[src/rtl/four_bit_seq_multiplier_pkg.sv]
// Shared definitions for the 4x4 sequential shift-add multiplier:
// operand/product widths, FSM state encoding and the full-adder helper
// used by the ripple-carry adder.
package four_bit_seq_multiplier_pkg;

  localparam int WIDTH  = 4;
  localparam int PROD_W = 2 * WIDTH;
  localparam int CNT_W  = 3;

  // 2'd3 is unused; the FSM recovers from it to S_IDLE.
  typedef enum logic [1:0] {
    S_IDLE = 2'd0,
    S_RUN  = 2'd1,
    S_DONE = 2'd2
  } state_t;

  // One-bit full adder, returns {carry_out, sum}.
  function automatic logic [1:0] full_add(input logic a, input logic b, input logic cin);
    full_add = {(a & b) | (cin & (a ^ b)), a ^ b ^ cin};
  endfunction

endpackage

[src/rtl/four_bit_seq_multiplier_if.sv]
// Start/busy/done handshake plus operand and product bus of the
// sequential multiplier. The requester uses the master modport, the
// multiplier the slave modport.
interface four_bit_seq_multiplier_if;
  import four_bit_seq_multiplier_pkg::*;

  logic              start;
  logic [WIDTH-1:0]  A;
  logic [WIDTH-1:0]  B;
  logic              busy;
  logic              done;
  logic [PROD_W-1:0] P;

  modport master (output start, output A, output B,
                  input  busy,  input  done, input P);

  modport slave  (input  start, input  A, input  B,
                  output busy,  output done, output P);

endinterface

[src/rtl/four_bit_rca.sv]
// Combinational 4-bit ripple-carry adder built from a chain of full adders.
module four_bit_rca
  import four_bit_seq_multiplier_pkg::*;
(
  input  logic [3:0] a_i,
  input  logic [3:0] b_i,
  input  logic       cin_i,
  output logic [3:0] sum_o,
  output logic       cout_o
);

  logic c1_s;
  logic c2_s;
  logic c3_s;

  assign {c1_s,   sum_o[0]} = full_add(a_i[0], b_i[0], cin_i);
  assign {c2_s,   sum_o[1]} = full_add(a_i[1], b_i[1], c1_s);
  assign {c3_s,   sum_o[2]} = full_add(a_i[2], b_i[2], c2_s);
  assign {cout_o, sum_o[3]} = full_add(a_i[3], b_i[3], c3_s);

endmodule

[src/rtl/four_bit_seq_multiplier.sv]
// Unsigned 4x4 shift-add multiplier, 8-bit product over several cycles.
// FSM IDLE -> RUN (4 add/shift passes) -> DONE -> IDLE; busy, done and P
// are registered. The only adder is the four_bit_rca instance.
// Optional build macro ZERO_SKIP_EN: a zero operand collapses RUN to a
// single pass over cleared registers, so done follows two edges after the
// accepted start instead of five. Products are identical in both builds.
module four_bit_seq_multiplier
  import four_bit_seq_multiplier_pkg::*;
(
  input logic                      clk,
  input logic                      rst_n,
  four_bit_seq_multiplier_if.slave bus
);

  localparam logic [CNT_W-1:0] LAST_CNT = CNT_W'(WIDTH - 1);

  state_t            state_q, state_d;
  logic [WIDTH-1:0]  m_q,     m_d;
  logic [WIDTH-1:0]  acc_q,   acc_d;
  logic [WIDTH-1:0]  q_q,     q_d;
  logic [CNT_W-1:0]  cnt_q,   cnt_d;
  logic [PROD_W-1:0] p_q,     p_d;
  logic              busy_q,  busy_d;
  logic              done_q,  done_d;

  logic [WIDTH-1:0]  addend_s;
  logic [WIDTH-1:0]  sum_s;
  logic              carry_s;

  // Add the multiplicand only when the current multiplier LSB is set.
  assign addend_s = q_q[0] ? m_q : 4'h0;

  four_bit_rca u_rca (
    .a_i    (acc_q),
    .b_i    (addend_s),
    .cin_i  (1'b0),
    .sum_o  (sum_s),
    .cout_o (carry_s)
  );

  assign bus.busy = busy_q;
  assign bus.done = done_q;
  assign bus.P    = p_q;

  // Next-state, datapath and output decode; start is only honoured in IDLE.
  always_comb begin
    state_d = state_q;
    m_d     = m_q;
    acc_d   = acc_q;
    q_d     = q_q;
    cnt_d   = cnt_q;
    p_d     = p_q;
    done_d  = 1'b0;
    busy_d  = 1'b0;

    case (state_q)
      S_IDLE: begin
        if (bus.start) begin
          m_d     = bus.A;
          acc_d   = 4'h0;
          cnt_d   = 3'd0;
          state_d = S_RUN;
`ifdef ZERO_SKIP_EN
          if ((bus.A == 4'h0) || (bus.B == 4'h0)) begin
            // Zero product: one pass over cleared ACC/Q yields P = 0.
            q_d   = 4'h0;
            cnt_d = LAST_CNT;
          end else begin
            q_d   = bus.B;
          end
`else
          q_d     = bus.B;
`endif
        end else begin
          state_d = S_IDLE;
        end
      end

      S_RUN: begin
        // 9-bit {C,S,Q} shifted right by one: carry lands in ACC[3].
        acc_d = {carry_s, sum_s[3:1]};
        q_d   = {sum_s[0], q_q[3:1]};
        cnt_d = cnt_q + 3'd1;
        if (cnt_q == LAST_CNT) begin
          state_d = S_DONE;
        end else begin
          state_d = S_RUN;
        end
      end

      S_DONE: begin
        p_d     = {acc_q, q_q};
        done_d  = 1'b1;
        state_d = S_IDLE;
      end

      default: begin
        state_d = S_IDLE;
      end
    endcase

    if ((state_d == S_RUN) || (state_d == S_DONE)) begin
      busy_d = 1'b1;
    end else begin
      busy_d = 1'b0;
    end
  end

  // State and datapath registers with synchronous active-low reset.
  always_ff @(posedge clk) begin
    if (!rst_n) begin
      state_q <= S_IDLE;
      m_q     <= 4'h0;
      acc_q   <= 4'h0;
      q_q     <= 4'h0;
      cnt_q   <= 3'd0;
      p_q     <= 8'h00;
      busy_q  <= 1'b0;
      done_q  <= 1'b0;
    end else begin
      state_q <= state_d;
      m_q     <= m_d;
      acc_q   <= acc_d;
      q_q     <= q_d;
      cnt_q   <= cnt_d;
      p_q     <= p_d;
      busy_q  <= busy_d;
      done_q  <= done_d;
    end
  end

endmodule

[src/flat_wrapper.sv]
// flat-port wrapper written by rule: the top's interface ports become plain ports
module four_bit_seq_multiplier_flat import four_bit_seq_multiplier_pkg::*;
  (clk, rst_n, bus_start, bus_A, bus_B, bus_busy, bus_done, bus_P);
  four_bit_seq_multiplier_if bus_i ();
  input logic clk;
  input logic rst_n;
  input wire logic [$bits(bus_i.start)-1:0] bus_start;
  input wire logic [$bits(bus_i.A)-1:0] bus_A;
  input wire logic [$bits(bus_i.B)-1:0] bus_B;
  output wire logic [$bits(bus_i.busy)-1:0] bus_busy;
  output wire logic [$bits(bus_i.done)-1:0] bus_done;
  output wire logic [$bits(bus_i.P)-1:0] bus_P;
  assign bus_i.start = bus_start;
  assign bus_i.A = bus_A;
  assign bus_i.B = bus_B;
  assign bus_busy = bus_i.busy;
  assign bus_done = bus_i.done;
  assign bus_P = bus_i.P;
  four_bit_seq_multiplier u_core (.clk(clk), .rst_n(rst_n), .bus(bus_i));
endmodule
[config.mk]
export PLATFORM = ihp-sg13g2
export DESIGN_NAME = four_bit_seq_multiplier_flat
export DESIGN_NICKNAME = d
export VERILOG_FILES = /design/src/rtl/four_bit_seq_multiplier_pkg.sv /design/src/rtl/four_bit_seq_multiplier_if.sv /design/src/rtl/four_bit_rca.sv /design/src/rtl/four_bit_seq_multiplier.sv /design/src/flat_wrapper.sv
export SDC_FILE = /design/constraint.sdc
export NUM_CORES = 1
export LEC_CHECK = 0
export BUFFER_PORTS_ARGS = -buffer_cell sg13g2_buf_1
export CAP_MARGIN = 0
export CELL_PAD_IN_SITES_DETAIL_PLACEMENT = 2
export CELL_PAD_IN_SITES_GLOBAL_PLACEMENT = 2
export CORE_UTILIZATION = 41
export DETAILED_ROUTE_END_ITERATION = 8
export GPL_TIMING_DRIVEN = 1
export MAX_ROUTING_LAYER = Metal4
export PLACE_DENSITY = 0.95
export SLEW_MARGIN = 15
export SYNTH_ARGS = -nofsm -noshare
export SYNTH_HDL_FRONTEND = slang
export SYNTH_SLANG_ARGS = --single-unit
[constraint.sdc]
create_clock -name clk -period 1.8 [get_ports clk]
set_input_delay 0.09 -clock clk [delete_from_list [all_inputs] [get_ports clk]]
set_output_delay 0.09 -clock clk [all_outputs]
set_load 0.01 [all_outputs]
==> out/results.txt, run 1 <==
Fmax - 881 MHz
Initial Util - 42.4%
DR WL Metal3 - 1910 µm
Setup crit end - u_core.bus.P[7]
Tapcells - 0
Syn Inst Count - 137
Synthesis Warnings - 1
fraction of synthesized area in multiplexers - 5.86%
Power Density - 399 nW/µm²
Reg2Reg Capture Point - u_core.bus.P[7]
Post-Syn Area - 2480 µm²
worst min path class - input pin to flip-flop
root buffer cell - buf_4
R2R Setup Slk - 0.67 ns
H-tree levels - 2
Metal2 WL - 2790 µm
cells on worst reg2reg path - 5
Seq cells post-synth - 27
final setup fails - 0
Final min period - 1.13 ns
Metal4 routed WL - 69 µm
number of port buffers - 20
Post-Route WL - 4770 µm
area leader, netlist - dfrbpq_1
Worst Setup End Kind - flip-flop
IR Drop Worst-Case VDD - 1240 µV
Simple-Gate Fraction of Synth Area - 22.3%
commonest non-fill, non-tap cells in the layout - buf_1, dfrbpq_1, tiehi, nand2_1
Tcrit/Tclk final - 63.0%
Least-Margin Pin Slew - 0.212 ns
top cells by area, synth - dfrbpq_1, mux2_1, nor3_1
Rel. slew slack - 91.5%
crit path from - u_core.state_q[0]
Hold Vio Cnt, Final - 0
1st-pass router iterations - 4
area of the multi-input gates - 1050 µm²
Clock Path Buffers - 2
pin count of the biggest net entering global routing - 9
setup TNS - 0 ns
placed wire-length estimate - 3740 µm
drt wl/cell - 25.2 µm
CP Launch Type - flip-flop
share of cells above drive strength 1 - 7.41%
Post-DRT Antenna Nets - 0
Clock transition at path regs - 0.05 ns
final slew viol count - 0
first-pass GRT wire length - 7810 µm
DRC violations left - 0
XOR/XNOR Fraction of Synth Area - 3.51%
Max FO, Critical Path - 8
Die W - 113 µm
Yosys top cell area share - 53.4%
flip-flop and latch area - 1320 µm²
Arr. time, crit path - 1.22 ns
CTS tree - built
# nets final - 201
CTS Buf Count - 5
diode count - 0
Sinks on Clock Net - 27
Worst Path Required - 1.89 ns
Routability Congestion - 0.566
LEAKAGE - 0.192 µW
Die H - 113 µm
RSZ-0062 raised after global routing - no
Synth cell types - 26
DR iter-0 viols - 56
Seq/Total Area, Yosys - 53.4%
clock latency on the worst-skew pair - 0.20 ns
drt via density - 5.58
Post-CTS Setup Bufs - 0
initial antenna violation count - 0
MaxCap Viol Count - 0
post-synthesis compound-gate area fraction - 10.5%
Post-CTS Resized - 0
kind of critical path - flip-flop to flip-flop
# rows - 20
max-fanout violation count - 0
via count - 1055
main combinational cell family by area after synthesis - simple AND/OR/NAND/NOR gates
Ports - 21
FILL cells - 394
grt total ovfl - 0
status - finished, final reports clean
Die Area - 12700 µm²
r2r startpoint - u_core.state_q[0]
number of global-route vias before repair - 1139
Area growth syn-to-layout - 15.0%
hold buffer count at CTS - 0
core area - 5840 µm²
Total GRT Usage - 7.85%
clock skew - 0.00692 ns
Mean Syn Cell Area - 18.1 µm²
Hold Worst Slack - 0.0682 ns
## stage by stage
stage	setup WS [ns]	util (%)	cell area [µm²]	power [µW]	cells
after floorplan	0.996	-	2670	900	163
after global placement	0.747	47.5	2770	913	183
after detailed placement	0.678	47.5	2770	917	183
after CTS	0.666	48.8	2850	1140	189
after global routing	0.574	48.8	2850	1180	189
final	0.665	48.8	2850	1140	189
## power by group
group	switching, µW	internal [µW]
Clock	125	104
Combinational	41.5	26.5
Sequential	10.9	828
## per-layer routing
layer	vias up	track usage [%]	share of wire, %
Metal1	564	-	-
Metal5	-	-	0
Metal3	12	7.91	40
Metal4	0	0	1.4
Metal2	479	15.6	59
## cell usage after synthesis
cell / n
a21oi_1: 3
tiehi: 1
a22oi_1: 2
inv_2: 1
dfrbpq_1: 27
o21ai_1: 6
nand3b_1: 1
xnor2_1: 4
nor2b_2: 2
and2_1: 9
a21o_1: 2
buf_2: 4
buf_1: 1
nor3_1: 10
mux2_1: 8
xor2_1: 2
a221oi_1: 4
nor2_1: 10
nand3_1: 6
nand2_1: 12
buf_8: 2
nor2b_1: 8
or2_2: 1
nand2b_1: 5
inv_1: 1
a21oi_2: 5
## state kept, by name (all words and copies together) (netlist names)
register	flops
u_core.bus.P	8
u_core.acc_q	4
u_core.m_q	4
u_core.q_q	4
u_core.cnt_q	3
u_core.state_q	2
u_core.bus.busy	1
u_core.bus.done	1
## worst min path at each step
stage / depth (start not counted) / from / end
after detailed placement: 3 / bus_A[0] / u_core.m_q[0]
after global routing: 3 / bus_A[0] / u_core.m_q[0]
after CTS: 3 / bus_A[0] / u_core.m_q[0]
after floorplan: 2 / bus_A[0] / u_core.m_q[0]
final: 3 / bus_A[3] / u_core.m_q[3]
after global placement: 3 / bus_A[3] / u_core.m_q[3]
## kinds of logic (layout without fill, tap and decap cells)
logic type / count (synthesis) / after routing
buffers and inverters: 9 / 35
and+or+nand+nor: 64 / 64
other: 1 / 27
DFF: 27 / 27
muxes: 8 / 8
xor gates and xnor gates: 6 / 6
AOI/OAI and AO/OA: 22 / 22
## layout make-up
class / count / area share, %
Inverter: 2 / 0.446
Sequential cell: 27 / 46.4
Clock buffer: 5 / 2.55
Timing Repair Buffer: 27 / 6.87
Tie cell: 27 / 6.87
Multi-Input combinational cell: 100 / 36.7
Clock inverter: 1 / 0.191
## worst max-delay path, stage by stage (launching register included)
cell,delay (ns)
dfrbpq_1,0.22
buf_1,0.18
nand2b_1,0.13
buf_1,0.20
mux2_1,0.21
and2_1,0.08
(Power assumes the default switching activity.)
==> inputs of run 2 (changes only) <==
- CORE_UTILIZATION: 41 -> 38
- PLACE_DENSITY: 0.95 -> 0.9
- clock period: 1.8 -> 1.1 ns (I/O delays scaled with it)
==> run 2 against run 1 <==
  * Maximum frequency increased by 14%
  * Largest cell class unchanged
  * Core utilization shrank 1.5 points
  * Wire length shrank 3.8%
  * Highest routed layer unchanged
  * Worst setup slack worse by 0.56 ns
  * Worst hold slack worse by 0.041 ns
  * Critical path depth is the same
  * Combinational power grew 59%
  * Clock power is 68% higher
  * Sequential cell count is the same
==> out/results.txt, run 2 (same netlist as run 1, synthesis figures left out) <==
Clock Path Buffers - 2 (unchanged)
final setup fails - 0 (unchanged)
Metal3 GRT Util - 7.12% (-0.79 points)
commonest non-fill, non-tap cells in the layout - buf_1, dfrbpq_1, tiehi, nand2_1
Hold Worst Slack - 0.0276 ns (-0.0406 ns)
Max FO, Critical Path - 8 (unchanged)
grt total ovfl - 0 (unchanged)
Metal2 WL - 2670 µm (-4.4%)
Worst Path Required - 1.18 ns (-0.71 ns)
Final min period - 0.998 ns (-0.136 ns)
Hold Vio Cnt, Final - 0 (unchanged)
Routability Congestion - 0.591 (+4.4%)
Fmax - 1000 MHz (+14%)
1st-pass router iterations - 4 (unchanged)
max reg flops - 8 (unchanged)
drt wl/cell - 24.0 µm (-4.8%)
GR peak layer - Metal2
final total power - 1870 µW (+64%)
Metal4 routed WL - 21 µm (-70%)
diode count - 0 (unchanged)
Core Util, Final - 47.3% (-1.5 points)
root buffer cell - buf_4
max-fanout violation count - 0 (unchanged)
setup TNS - 0 ns (unchanged)
CP Launch Type - flip-flop
Post-Route WL - 4590 µm (-3.8%)
Metal2 Use GR - 13.7% (-1.9 points)
number of port buffers - 20 (unchanged)
clock latency on the worst-skew pair - 0.20 ns (about the same)
Post-CTS Setup Bufs - 0 (unchanged)
Post-DRT Antenna Nets - 0 (unchanged)
Die Area - 13400 µm² (+5.4%)
Ports - 21 (unchanged)
Tapcells - 0 (unchanged)
commonest non-fill, non-tap cell in the layout - buf_1
CTS Buf Count - 5 (unchanged)
MaxCap Viol Count - 0 (unchanged)
Tcrit/Tclk final - 90.8% (+28 points)
Clock transition at path regs - 0.05 ns (about the same)
Post-CTS Resized - 0 (unchanged)
Initial Util - 40.9% (-1.5 points)
Metal4 Use GR - 0.105% (+0.11 points)
first-pass GRT wire length - 7560 µm (-3.2%)
Worst Setup End Kind - flip-flop
hold buffer count at CTS - 0 (unchanged)
Sinks on Clock Net - 27 (unchanged)
RSZ-0062 raised after global routing - no
core area - 6060 µm² (+3.7%)
Area growth syn-to-layout - 15.6%
CTS tree - built
# rows - 20 (unchanged)
status - finished, final reports clean
Least-Margin Pin Slew - 0.185 ns (-0.0271 ns)
DR iter-0 viols - 36 (-36%)
H-tree levels - 2 (unchanged)
FILL cells - 413 (+4.8%)
Power Density - 652 nW/µm² (+64%)
LEAKAGE - 0.203 µW (+6.1%)
DRC violations left - 0 (unchanged)
Arr. time, crit path - 1.08 ns (-0.14 ns)
drt via density - 5.55 (-0.58%)
final slew viol count - 0 (unchanged)
IR Drop Worst-Case VDD - 5410 µV (+340%)
via count - 1060 (+0.47%)
share of cells above drive strength 1 - 7.33% (-0.078 points)
number of global-route vias before repair - 1161 (+1.9%)
area of the multi-input gates - 1050 µm² (unchanged)
# nets final - 203 (+1.0%)
Die W - 116 µm (+2.7%)
worst min path class - input pin to flip-flop
Die H - 116 µm (+2.7%)
Rel. slew slack - 92.6% (+1.1 points)
initial antenna violation count - 0 (unchanged)
clock skew - 0.00536 ns (-0.00156 ns)
flip-flop and latch area - 1320 µm² (unchanged)
kind of critical path - flip-flop to flip-flop
placed wire-length estimate - 3650 µm (-2.5%)
DR WL Metal3 - 1900 µm (-0.47%)
Total GRT Usage - 7.00% (-0.85 points)
pin count of the biggest net entering global routing - 9 (unchanged)
## run 2: changes by cell type in the layout (fill, tap and decap cells not counted)
cell and change:
buf_1 +2
## run 2: metrics by stage
step / cells / setup WS, ns / cell area [µm²]
after detailed placement: 185 / 0.112 / 2790
after floorplan: 163 / 0.296 / 2670
final: 191 / 0.102 / 2860
after CTS: 191 / 0.0913 / 2860
after global routing: 191 / 0.0163 / 2860
after global placement: 185 / 0.171 / 2790
## run 2: power breakdown
group          internal, µW  switching (µW)  total, µW
logic                  43.9            64.5        108
registers              1350            19.4       1370
clock network           171             214        385
total                  1570             298       1870
## run 2: final cells by class
| class | instances | share of cell area [%] |
|---|---|---|
| Tie cell | 27 | 6.84 |
| Clock inverter | 1 | 0.190 |
| Timing Repair Buffer | 29 | 7.35 |
| Sequential cell | 27 | 46.2 |
| Clock buffer | 5 | 2.53 |
| Inverter | 2 | 0.443 |
| Multi-Input combinational cell | 100 | 36.5 |
## run 2: final timing paths
path         depth (start not counted)         startpoint         endpoint  slack [ns]
min reg2reg                          2      u_core.m_q[3]    u_core.m_q[3]        0.32
max                                  5  u_core.state_q[0]  u_core.acc_q[1]        0.10
min                                  3           bus_A[0]    u_core.m_q[0]        0.03
max reg2reg                          5  u_core.state_q[0]  u_core.acc_q[1]        0.10
## run 2: critical path: stages, from the launching register on
cell      delay, ns
dfrbpq_1       0.26
buf_1          0.15
nor2b_1        0.20
nand3_1        0.12
a21o_1         0.12
nand3_1        0.04
## run 2: layer usage
metal / part of all wire (%) / vias to the layer above
Metal4: 0.46 / 0
Metal1: - / 570
Metal3: 41 / 2
Metal2: 58 / 488
Metal5: 0 / -
